===== src/rtl/seq_mult_ctrl_taint_pkg.sv =====
// Shared types and helpers for the taint-tracking sequential multiplier controller.
package seq_mult_ctrl_taint_pkg;

  localparam int unsigned PHASE_W = 3;

  typedef enum logic [PHASE_W-1:0] {
    PH_IDLE  = 3'd0,
    PH_INIT  = 3'd1,
    PH_TEST  = 3'd2,
    PH_ADD   = 3'd3,
    PH_SHIFT = 3'd4,
    PH_DONE  = 3'd5
  } phase_e;

  // Bit counter width; never narrower than one bit.
  function automatic int unsigned cnt_width(input int unsigned width);
    return (width <= 2) ? 1 : $clog2(width);
  endfunction

endpackage


===== src/rtl/seq_mult_ctrl_taint_taint_state_reg.sv =====
// One-bit sticky taint register: reset, then kill, then clear, then OR-accumulate set.
module taint_state_reg (
  input  logic clk,
  input  logic rst,
  input  logic set,
  input  logic kill,
  input  logic clear,
  output logic q
);

  always_ff @(posedge clk) begin
    if (!rst) begin
      q <= 1'b0;
    end else if (kill) begin
      q <= 1'b0;
    end else if (clear) begin
      q <= 1'b0;
    end else begin
      q <= q | set;
    end
  end

endmodule


===== src/rtl/seq_mult_ctrl_taint.sv =====
// Shift-add multiplier controller: phase register plus bit counter, with state taint tracking.
module seq_mult_ctrl_taint
  import seq_mult_ctrl_taint_pkg::*;
#(
  parameter int unsigned WIDTH       = 32,
  parameter bit          CONST_TIME  = 1'b0,
  parameter bit          RECONV_KILL = 1'b1
) (
  input  logic             clk,
  input  logic             rst,
  input  logic             start,
  input  logic             start_t,
  input  logic             state_t_kill,
  input  logic [WIDTH-1:0] multiplierReg,
  input  logic [WIDTH-1:0] multiplierReg_t,
  output logic             mdld,
  output logic             mrld,
  output logic             rsclear,
  output logic             rsload,
  output logic             rsshr,
  output logic             busy,
  output logic             productDone,
  output logic             mdld_t,
  output logic             mrld_t,
  output logic             rsclear_t,
  output logic             rsload_t,
  output logic             rsshr_t,
  output logic             busy_t,
  output logic             productDone_t,
  output logic             state_t
);

  localparam int unsigned      CNT_W    = cnt_width(WIDTH);
  localparam logic [CNT_W-1:0] CNT_LAST = CNT_W'(WIDTH - 1);

  phase_e           phase;
  phase_e           phase_nxt;
  logic [CNT_W-1:0] cnt;
  logic [CNT_W-1:0] cnt_nxt;
  logic             taint_set;
  logic             taint_clear;

  // Next phase, bit counter and taint set/clear sources.
  always_comb begin
    phase_nxt   = phase;
    cnt_nxt     = cnt;
    taint_set   = 1'b0;
    taint_clear = 1'b0;
    case (phase)
      PH_IDLE: begin
        taint_set = start_t;
        if (start) phase_nxt = PH_INIT;
      end
      PH_INIT: begin
        cnt_nxt   = '0;
        phase_nxt = CONST_TIME ? PH_ADD : PH_TEST;
      end
      PH_TEST: begin
        // The branch taken depends on the multiplier bit, so its taint leaks into state.
        taint_set = multiplierReg_t[cnt];
        phase_nxt = multiplierReg[cnt] ? PH_ADD : PH_SHIFT;
      end
      PH_ADD: begin
        phase_nxt = PH_SHIFT;
      end
      PH_SHIFT: begin
        if (cnt == CNT_LAST) begin
          phase_nxt = PH_DONE;
        end else begin
          cnt_nxt   = cnt + CNT_W'(1);
          phase_nxt = CONST_TIME ? PH_ADD : PH_TEST;
        end
      end
      PH_DONE: begin
        taint_clear = RECONV_KILL;
        phase_nxt   = PH_IDLE;
      end
      default: begin
        phase_nxt = PH_IDLE;
      end
    endcase
  end

  always_ff @(posedge clk) begin
    if (!rst) begin
      phase <= PH_IDLE;
      cnt   <= '0;
    end else begin
      phase <= phase_nxt;
      cnt   <= cnt_nxt;
    end
  end

  taint_state_reg u_state_taint (
    .clk   (clk),
    .rst   (rst),
    .set   (taint_set),
    .kill  (state_t_kill),
    .clear (taint_clear),
    .q     (state_t)
  );

  // Strobe decode; every strobe inherits state taint, even while low.
  always_comb begin
    mdld          = 1'b0;
    mrld          = 1'b0;
    rsclear       = 1'b0;
    rsload        = 1'b0;
    rsshr         = 1'b0;
    productDone   = 1'b0;
    busy          = (phase != PH_IDLE);
    mdld_t        = state_t;
    mrld_t        = state_t;
    rsclear_t     = state_t;
    rsload_t      = state_t;
    rsshr_t       = state_t;
    busy_t        = state_t;
    productDone_t = state_t;
    case (phase)
      PH_INIT: begin
        mdld    = 1'b1;
        mrld    = 1'b1;
        rsclear = 1'b1;
      end
      PH_ADD: begin
        if (CONST_TIME) begin
          // Data-dependent gating keeps timing constant; taint moves onto rsload only.
          rsload   = multiplierReg[cnt];
          rsload_t = multiplierReg_t[cnt] | state_t;
        end else begin
          rsload = 1'b1;
        end
      end
      PH_SHIFT: rsshr       = 1'b1;
      PH_DONE:  productDone = 1'b1;
      default: ;
    endcase
  end

endmodule


===== config.mk =====
export PLATFORM = ihp-sg13g2
export DESIGN_NAME = seq_mult_ctrl_taint
export DESIGN_NICKNAME = d
export VERILOG_FILES = /design/src/rtl/seq_mult_ctrl_taint_pkg.sv /design/src/rtl/seq_mult_ctrl_taint_taint_state_reg.sv /design/src/rtl/seq_mult_ctrl_taint.sv
export SDC_FILE = /design/constraint.sdc
export NUM_CORES = 1
export LEC_CHECK = 0
export ABC_AREA = 1
export BUFFER_PORTS_ARGS = -buffer_cell sg13g2_buf_2
export CORE_MARGIN = 35
export CORE_UTILIZATION = 50
export DETAILED_ROUTE_END_ITERATION = 10
export GPL_TIMING_DRIVEN = 0
export PLACE_DENSITY = 0.87
export RECOVER_POWER = 50
export SYNTH_ARGS = -nofsm -noshare
export SYNTH_HDL_FRONTEND = slang
export SYNTH_HIERARCHICAL = 1
export SYNTH_SLANG_ARGS = --single-unit

===== constraint.sdc =====
create_clock -name clk -period 1.75 [get_ports clk]
set_input_delay 0.0875 -clock clk [delete_from_list [all_inputs] [get_ports clk]]
set_output_delay 0.0875 -clock clk [all_outputs]
set_load 0.01 [all_outputs]

==> impl_metrics.csv, run 1 <==
group,metric,value,unit
yosys,netlist_top_cells_area,"sg13g2_dfrbpq_1, sg13g2_nand3_1, sg13g2_nand2b_1",
worst_setup_path,crit_arrival,1.55,ns
timing,pins_over_slew_limit,0,
worst_setup_path,timing.critical_path.fanout_max,8,
timing,finalClockSkew,0.00346,ns
global_routing,pin_count_of_the_biggest_net_entering_global_routing,9,
placed_design,place_ws,0.159,ns
worst_setup_path,worst-endpoint-required,1.79,ns
global_routing,grt_antenna_before_repair,0,
drt,wl_per_cell,25.1,um
yosys,synthesis.yosys.warnings,4,
timing,tightest_slew,0.361,ns
clocking,clk_transition_reported_paths,0.05,ns
drt,detail_route.first_pass.iterations,4,
worst_setup_path,worst_r2r_startpoint,"cnt[1]",
drt,drt-total-wl,7.71,mm
hold_path,worst_hold_startpoint,"state_t_kill",
drt,via_per_inst,4.94,
hold_path,timing.hold.worst.class,"input port to flop",
yosys,synthesis.area,2240,um2
clocking,cts_tree,"built",
yosys,postSynthAreaPerCell,11.1,um2
floorplanning,floorplan.rows,16,
yosys,yosys_register_bits,9,
finish,area.growth.synth_to_final,39.8,%
worst_setup_path,crit_path_start_kind,"flop",
timing,fanout_violations,0,
finish,design_area,3130,um2
yosys,netlist.area_leader.share,19.7,%
finish,fillers,214,
clocking,numCtsBuffers,3,
yosys,ys_seq_area_share,19.7,%
finish,final_cells,307,
finish,layout_common_cells,"sg13g2_buf_2, sg13g2_nand3_1, sg13g2_buf_1",
drt,drt_first_iter_violations,82,
clocking,htree_levels,1,
timing,hold_violations,0,
timing,final-setup-viol-count,0,
placed_design,dp.cells,303,
worst_setup_path,timing.critical_path.from,"cnt[1]",
placed_design,placement.cell_area,3120,um2
global_routing,globalRouteTotalUtil,5.25,%
floorplanning,floorplan.initialDensity,55.5,%
power,power.density,216,nW/um2
floorplanning,core_region_area,4040,um2
floorplanning,die_w,137,um
timing,slew_headroom,85.6,%
finish,final_common_cell,"sg13g2_buf_2",
run_status,outcome,"finished, final reports clean",
timing,layout_setup_ws,0.239,ns
placed_design,numPortBuffers,83,
hold_path,worstHoldPathCells,4,
yosys,post_synth_num_cell_types,23,
placed_design,gp_routability_congestion,0.574,
clocking,clock_path_buffers,2,
global_routing,globalRoute.totalOverflow,0,
timing,rsz_0062_raised_after_global_routing,"no",
worst_setup_path,r2r.worst_path.cells,14,
timing,fin_crit,1.51,ns
finish,drive_gt1_share,33.6,%
job,cap_violations,0,
timing,post-route-period-util,86.4,%
global_routing,via_count_of_the_first_global_routing_pass,1497,
yosys,synth_top_area_cell,"sg13g2_dfrbpq_1",
worst_setup_path,endpoint_kind_of_the_worst_setup_timing_path,"flop",
clocking,ctsRootBufferMaster,"sg13g2_buf_2",
finish,finish.net_count,377,
floorplanning,tap_cells,0,
timing,max_clock_freq,0.662,GHz
yosys,post_synth_inst_count,202,
floorplanning,die-area,18800,um2
floorplanning,i_o_pin_total,84,
floorplanning,die_h,137,um
drt,final_antenna_net_count,0,
placed_design,dpl.hpwl,6.85,mm
clocking,cts_sinks,9,
drt,drc_errors,0,
clocking,clkLatencyLatePin,0.16,ns
finish,diodes,0,
worst_setup_path,critPathKind,"flop to flop",
timing,setup_tns,0,ns
drt,vias,1518,
global_routing,grt_pass1_wl,11.0,mm
power,p_leak,75.7,nW
timing,whs,0.0932,ns
power,vdd_drop_max,4920,uV
==> final cells by class <==
class                           count  area (um2)  share of cell area (%)
Multi-Input combinational cell    155        1400                    44.6
Buffer                             18         270                    8.63
Clock inverter                      1        5.44                   0.174
Inverter                           18         112                    3.59
Timing Repair Buffer               94         815                    26.0
Clock buffer                        3        27.2                   0.869
Sequential cell                     9         441                    14.1
Tie cell                            9        65.3                    2.09
==> timing repair <==
item	in CTS	in global routing
hold buffers	0	0
setup buffers	0	0
endpoints found under the hold margin	0	0
resized for setup	0	1
setup endpoints to repair	0	1
==> worst paths after layout <==
kind                     endpoint  slack (ns)
setup reg to reg  u_state_taint/q        0.24
hold reg to reg            cnt[4]        0.38
hold / removal    u_state_taint/q        0.09
setup / recovery  u_state_taint/q        0.24
==> report_power, final <==
group | switching (W) | total [W] | internal (W)
logic | 0.000149 | 0.000288 | 0.000139
clock network | 0.0000416 | 0.0000773 | 0.0000357
registers | 0.00000967 | 0.000312 | 0.000303
==> kinds of logic (layout without fill, tap and decap cells) <==
kind of cell / count (synthesis) / after routing / synth area share (%)
AO/OA/AOI/OAI: 24 / 24 / 11.1
other: 2 / 9 / 0.648
buffers and inverters: 36 / 134 / 17.1
AND/OR/NAND/NOR: 131 / 131 / 51.5
flip-flops: 9 / 9 / 19.7
==> cells in the mapped netlist, drive strengths merged <==
master and instances:
dfrbpq 9, a22oi 5, nand3 45, o21ai 2, nor3 8, nand2b 26, tiehi 2, nand2 33
nor2 14, inv 18, a21oi 14, buf 18, nor2b 5, a221oi 3
==> metal layers <==
layer,track usage [%],routed length [um]
Metal5,0,0
Metal4,0,100
Metal3,8.32,3330
Metal2,13.2,4290
==> flip-flops by register name (all words and copies together), names as in the netlist <==
name	cells
cnt	5
phase	3
u_state_taint/q	1
==> critical path, cell delays in order, from the launching register on <==
cell             delay, ns
sg13g2_dfrbpq_1       0.24
sg13g2_buf_16         0.10
sg13g2_buf_2          0.12
sg13g2_nand2_2        0.11
sg13g2_inv_2          0.07
sg13g2_buf_8          0.08
sg13g2_buf_1          0.15
sg13g2_a22oi_1        0.09
sg13g2_nand3_1        0.06
sg13g2_nand3_1        0.08
sg13g2_nand3_1        0.06
sg13g2_nand3_1        0.08
sg13g2_nand2_1        0.06
sg13g2_nor2_1         0.04
sg13g2_nor2_2         0.05
==> metrics by stage <==
stage | util, % | total power, W
detailed placement | 77.4 | 0.000615
global route | 77.6 | 0.000721
global placement | 75.4 | 0.000606
CTS | 78.2 | 0.000692
finish | 77.6 | 0.000677
floorplan | - | 0.000483
No activity file was read; power rests on OpenSTA's default activity.
==> run 2: changes to the inputs <==
Settings changed: CELL_PAD_IN_SITES_DETAIL_PLACEMENT set to 0, CELL_PAD_IN_SITES_GLOBAL_PLACEMENT set to 1, CORE_UTILIZATION 50 to 34, CTS_CLUSTER_SIZE set to 6, PLACE_DENSITY 0.87 to 0.91.
==> impl_metrics.csv, run 2 (synthesis gave the netlist of run 1 again) <==
group,metric,value,unit
run_status,outcome,"finished, final reports clean",
global_routing,pin_count_of_the_biggest_net_entering_global_routing,9,
floorplanning,floorplan.initialDensity,36.5,%
hold_path,worst_hold_path.endpoint,"u_state_taint/q",
worst_setup_path,critPathKind,"flop to flop",
clocking,postCtsResizedCells,0,
timing,setup_tns,0,ns
placed_design,dpl.hpwl,7.16,mm
drt,detail_route.first_pass.iterations,4,
finish,design_area,3150,um2
clocking,numCtsBuffers,3,
power,vdd_drop_max,3980,uV
timing,tightest_slew,0.355,ns
drt,drc_errors,0,
global_routing,globalRouteTotalUtil,4.56,%
power,power.density,228,nW/um2
clocking,clk_transition_reported_paths,0.04,ns
finish,diodes,0,
finish,layout_common_cells,"sg13g2_buf_2, sg13g2_nand3_1, sg13g2_buf_1",
drt,drt-total-wl,7.99,mm
placed_design,dp.cells,303,
worst_setup_path,timing.critical_path.fanout_max,8,
finish,finish.net_count,377,
finish,final_cells,307,
power,p_leak,202,nW
finish,multiInputGateArea,1400,um2
timing,fanout_violations,0,
clocking,cts_tree,"built",
worst_setup_path,worst-endpoint-required,1.80,ns
finish,area.growth.synth_to_final,40.4,%
finish,fillers,399,
clocking,clkLatencyLatePin,0.17,ns
finish,registers_with_the_most_flip_flops,"cnt x5, phase x3, u_state_taint/q x1",
placed_design,gp_routability_congestion,0.553,
global_routing,globalRoute.totalOverflow,0,
finish,sequential_cell_area,441,um2
floorplanning,die_w,151,um
global_routing,via_count_of_the_first_global_routing_pass,1588,
worst_setup_path,crit_arrival,1.64,ns
timing,hold_violations,0,
worst_setup_path,r2r_end,"u_state_taint/q",
timing,slew_headroom,85.8,%
timing,max_clock_freq,0.630,GHz
floorplanning,core_region_area,6130,um2
hold_path,worst_hold_startpoint,"state_t_kill",
drt,wl_per_cell,26.0,um
finish,register_bank_with_the_most_flops,"cnt",
worst_setup_path,r2r.worst_path.cells,14,
global_routing,grt_antenna_before_repair,0,
floorplanning,die-area,22900,um2
clocking,cts_sinks,9,
timing,finalClockSkew,0.00525,ns
worst_setup_path,timing.reg2reg.setup_slack,0.16,ns
hold_path,worstHoldPathCells,4,
job,cap_violations,0,
clocking,htree_levels,1,
finish,postLayoutCoreUtil,51.3,%
global_routing,grt_pass1_wl,11.2,mm
placed_design,placement.cell_area,3120,um2
drt,vias,1501,
clocking,post-cts-setup-buffer-count,0,
worst_setup_path,worst_r2r_startpoint,"cnt[1]",
drt,drt_first_iter_violations,66,
floorplanning,tap_cells,0,
floorplanning,floorplan.rows,20,
worst_setup_path,endpoint_kind_of_the_worst_setup_timing_path,"flop",
finish,drive_gt1_share,33.2,%
worst_setup_path,crit_path_start_kind,"flop",
finish,final_common_cell,"sg13g2_buf_2",
timing,final-setup-viol-count,0,
floorplanning,die_h,151,um
timing,fin_crit,1.59,ns
clocking,ctsHoldBuffers,0,
finish,largest_reg_flops,5,
clocking,ctsRootBufferMaster,"sg13g2_buf_4",
timing,pins_over_slew_limit,0,
floorplanning,i_o_pin_total,84,
placed_design,numPortBuffers,83,
clocking,clock_path_buffers,2,
timing,post-route-period-util,90.7,%
drt,via_per_inst,4.89,
power,power,0.000716,W
drt,final_antenna_net_count,0,
hold_path,timing.hold.worst.class,"input port to flop",
timing,rsz_0062_raised_after_global_routing,"no",
-- run 2: changes by cell type in the layout (fill, tap and decap cells not counted) --
cell	delta
sg13g2_buf_1	+1
sg13g2_buf_4	+3
sg13g2_buf_2	-4
-- run 2: how the worst max path moves through the flow --
stage / endpoint / depth (start not counted) / slack, ns / from
after floorplan: u_state_taint/q / 12 / 0.71 / cnt[1]
after global placement: u_state_taint/q / 11 / 0.53 / cnt[1]
after detailed placement: u_state_taint/q / 14 / 0.16 / cnt[1]
after CTS: u_state_taint/q / 14 / 0.13 / cnt[1]
after global routing: u_state_taint/q / 14 / 0.02 / cnt[1]
final: u_state_taint/q / 14 / 0.16 / cnt[1]
-- run 2: metrics by stage --
step / worst slack (ns) / hold slack, ns
3_3_place_gp: 0.533 / 0.257
2_1_floorplan: 0.708 / 0.169
3_5_place_dp: 0.159 / 0.260
5_1_grt: 0.0209 / 0.0879
4_1_cts: 0.133 / 0.0839
6_report: 0.164 / 0.0880
-- run 2: cell type report --
class | instances | share of cell area (%)
buffer | 18 | 8.59
clock buffer | 3 | 1.38
clock inverter | 1 | 0.173
inverter | 18 | 3.58
multi-input combinational | 155 | 44.3
sequential | 9 | 14.0
tie | 9 | 2.08
timing repair buffer | 94 | 25.8
-- run 2: per-layer routing --
| layer | routed length [um] | track usage, % | share of wire, % | vias to the layer above |
|---|---|---|---|---|
| Metal5 | 0 | 0 | 0 | - |
| Metal4 | 89 | 0 | 1.1 | 0 |
| Metal3 | 3400 | 7.06 | 43 | 10 |
| Metal2 | 4500 | 11.7 | 56 | 623 |
| Metal1 | - | - | - | 868 |
-- run 2: worst max-delay path, stage by stage (launching register included) --
cell and delay [ns]:
sg13g2_dfrbpq_1 0.24, sg13g2_buf_16 0.10, sg13g2_buf_1 0.15, sg13g2_nand2_2 0.13, sg13g2_inv_2 0.07, sg13g2_buf_8 0.08
sg13g2_buf_1 0.16, sg13g2_a22oi_1 0.09, sg13g2_nand3_1 0.05, sg13g2_nand3_1 0.09, sg13g2_nand3_1 0.05, sg13g2_nand3_1 0.11
sg13g2_nand2_1 0.06, sg13g2_nor2_1 0.04, sg13g2_nor2_2 0.05
-- run 2: power by group --
part,total (W),switching (W),internal [W]
Combinational,0.000287,0.000149,0.000139
Clock,0.000115,0.0000506,0.0000646
Sequential,0.000313,0.00000985,0.000303
==> run 3: changes to the inputs <==
Settings changed: ABC_AREA 1 to unset, CORE_UTILIZATION 34 to 36, GPL_TIMING_DRIVEN 0 to unset, MAX_ROUTING_LAYER set to Metal4.
==> impl_metrics.csv, run 3 <==
group,metric,value,unit
timing,final-setup-viol-count,0,
clocking,post-cts-setup-buffer-count,0,
timing,fin_crit,1.48,ns
yosys,leading_cell_type_by_number_of_instances_after_synthesis,"sg13g2_nor2_1",
worst_setup_path,worst-endpoint-required,1.77,ns
worst_setup_path,timing.reg2reg.setup_slack,0.27,ns
worst_setup_path,crit_arrival,1.50,ns
global_routing,via_count_of_the_first_global_routing_pass,1280,
global_routing,grt_pass1_wl,9.90,mm
timing,slew_headroom,86.8,%
finish,drive_gt1_share,35.1,%
finish,finish.net_count,295,
placed_design,dp.cells,221,
worst_setup_path,endpoint_kind_of_the_worst_setup_timing_path,"flop",
global_routing,grt_antenna_before_repair,0,
yosys,synthesis.yosys.warnings,4,
clocking,cts_sinks,9,
placed_design,placement.cell_area,2770,um2
finish,register_bank_with_the_most_flops,"cnt",
drt,detail_route.first_pass.iterations,4,
clocking,cts_tree,"built",
worst_setup_path,r2r.worst_path.cells,7,
clocking,ctsHoldBuffers,0,
clocking,postCtsResizedCells,0,
timing,finalClockSkew,0.00575,ns
power,p_leak,179,nW
clocking,clk_transition_reported_paths,0.04,ns
hold_path,worstHoldPathCells,2,
finish,area.growth.synth_to_final,31.0,%
drt,drt-total-wl,7.27,mm
worst_setup_path,timing.critical_path.fanout_max,8,
floorplanning,die_w,147,um
finish,postLayoutCoreUtil,50.8,%
floorplanning,tap_cells,0,
yosys,post_synth_inst_count,137,
power,vdd_drop_max,538,uV
drt,vias,1222,
floorplanning,core_region_area,5520,um2
drt,via_per_inst,5.43,
clocking,clkLatencyLatePin,0.17,ns
clocking,numCtsBuffers,3,
finish,diodes,0,
timing,fanout_violations,0,
worst_setup_path,critPathKind,"flop to flop",
yosys,synth_flop_cell,"sg13g2_dfrbpq_1",
yosys,yosys_register_bits,9,
worst_setup_path,r2r_end,"phase[2]",
timing,rsz_0062_raised_after_global_routing,"no",
floorplanning,floorplan.initialDensity,38.7,%
timing,hold_violations,0,
power,power.density,193,nW/um2
clocking,ctsRootBufferMaster,"sg13g2_buf_4",
floorplanning,die_h,147,um
timing,pins_over_slew_limit,0,
yosys,top_post_synthesis_cells_by_count,"sg13g2_nor2_1, sg13g2_buf_1, sg13g2_mux2_1, sg13g2_mux4_1, sg13g2_o21ai_1",
timing,setup_tns,0,ns
run_status,outcome,"finished, final reports clean",
drt,wl_per_cell,32.3,um
drt,drc_errors,0,
worst_setup_path,worst_r2r_startpoint,"cnt[0]",
floorplanning,die-area,21600,um2
hold_path,timing.hold.worst.class,"input port to flop",
job,cap_violations,0,
yosys,netlist_top_cells_area,"sg13g2_dfrbpq_1, sg13g2_mux4_1, sg13g2_mux2_1",
finish,design_area,2800,um2
clocking,htree_levels,1,
hold_path,worst_hold_startpoint,"state_t_kill",
finish,final_cells,225,
placed_design,numPortBuffers,83,
finish,final_common_cell,"sg13g2_buf_2",
finish,multiInputGateArea,1390,um2
timing,tightest_slew,0.331,ns
finish,registers_with_the_most_flip_flops,"cnt x5, phase x3, u_state_taint/q x1",
hold_path,worst_hold_path.endpoint,"u_state_taint/q",
yosys,synth_top_area_cell,"sg13g2_dfrbpq_1",
placed_design,gp_routability_congestion,0.743,
yosys,post_synth_num_cell_types,30,
placed_design,dpl.hpwl,6.59,mm
finish,layout_common_cells,"sg13g2_buf_2, sg13g2_buf_1, sg13g2_nor2_1",
clocking,clock_path_buffers,2,
global_routing,pin_count_of_the_biggest_net_entering_global_routing,9,
global_routing,globalRouteTotalUtil,5.97,%
yosys,ys_seq_area_share,20.6,%
finish,fillers,361,
finish,sequential_cell_area,441,um2
drt,drt_first_iter_violations,32,
yosys,synthesis.area,2140,um2
floorplanning,i_o_pin_total,84,
drt,final_antenna_net_count,0,
finish,largest_reg_flops,5,
yosys,postSynthAreaPerCell,15.6,um2
worst_setup_path,crit_path_start_kind,"flop",
global_routing,globalRoute.totalOverflow,0,
floorplanning,floorplan.rows,19,
yosys,netlist.area_leader.share,20.6,%
timing,post-route-period-util,84.6,%
timing,max_clock_freq,0.676,GHz
## run 3: worst max-delay path by stage
stage / startpoint / cells past startpoint / to / slack (ns)
global route: cnt[0] / 7 / phase[2] / 0.18
finish: cnt[0] / 7 / phase[2] / 0.27
CTS: cnt[0] / 7 / phase[2] / 0.27
global placement: cnt[0] / 7 / phase[2] / 0.34
detailed placement: cnt[0] / 7 / phase[2] / 0.29
floorplan: cnt[2] / 6 / phase[2] / 0.63
## run 3: area by class of cell
class / count / share of cell area [%]
clock inverter: 1 / 0.194
inverter: 7 / 1.43
sequential: 9 / 15.7
multi-input combinational: 101 / 49.5
clock buffer: 3 / 1.56
tie: 9 / 2.33
timing repair buffer: 95 / 29.2
## run 3: layer usage
layer / wire length [um] / track usage [%] / up-vias
Metal4: 88 / 0 / 0
Metal1: - / - / 673
Metal3: 3770 / 7.99 / 14
Metal5: 0 / - / -
Metal2: 3410 / 9.42 / 535
## run 3: power breakdown
| group | switching, W | internal [W] |
|---|---|---|
| Sequential | 0.00000516 | 0.000285 |
| Clock | 0.0000511 | 0.0000646 |
| Combinational | 0.0000557 | 0.0000770 |
| Total | 0.000112 | 0.000427 |
## run 3: through the flow
stage / hold slack, ns / total power, W / worst slack, ns
4_1_cts: 0.0340 / 0.000545 / 0.267
6_report: 0.0373 / 0.000539 / 0.270
5_1_grt: 0.0303 / 0.000559 / 0.183
3_3_place_gp: 0.214 / 0.000427 / 0.338
3_5_place_dp: 0.217 / 0.000430 / 0.292
2_1_floorplan: 0.146 / 0.000356 / 0.632
## run 3: critical path, stage by stage, from the launching register on
cell and delay (ns):
sg13g2_dfrbpq_1 0.39, sg13g2_buf_1 0.21, sg13g2_buf_1 0.13, sg13g2_nand2_1 0.08
sg13g2_o21ai_1 0.10, sg13g2_nor4_1 0.06, sg13g2_or4_1 0.21, sg13g2_a221oi_1 0.14
## run 3: logic make-up after synthesis
family,Yosys count,synth area share (%)
and+or+nand+nor,57,24.9
buffers and inverters,25,13.8
muxes,24,30.8
AOI/OAI and AO/OA,19,8.49
DFF,9,20.6
other,2,0.679
xor gates and xnor gates,1,0.679
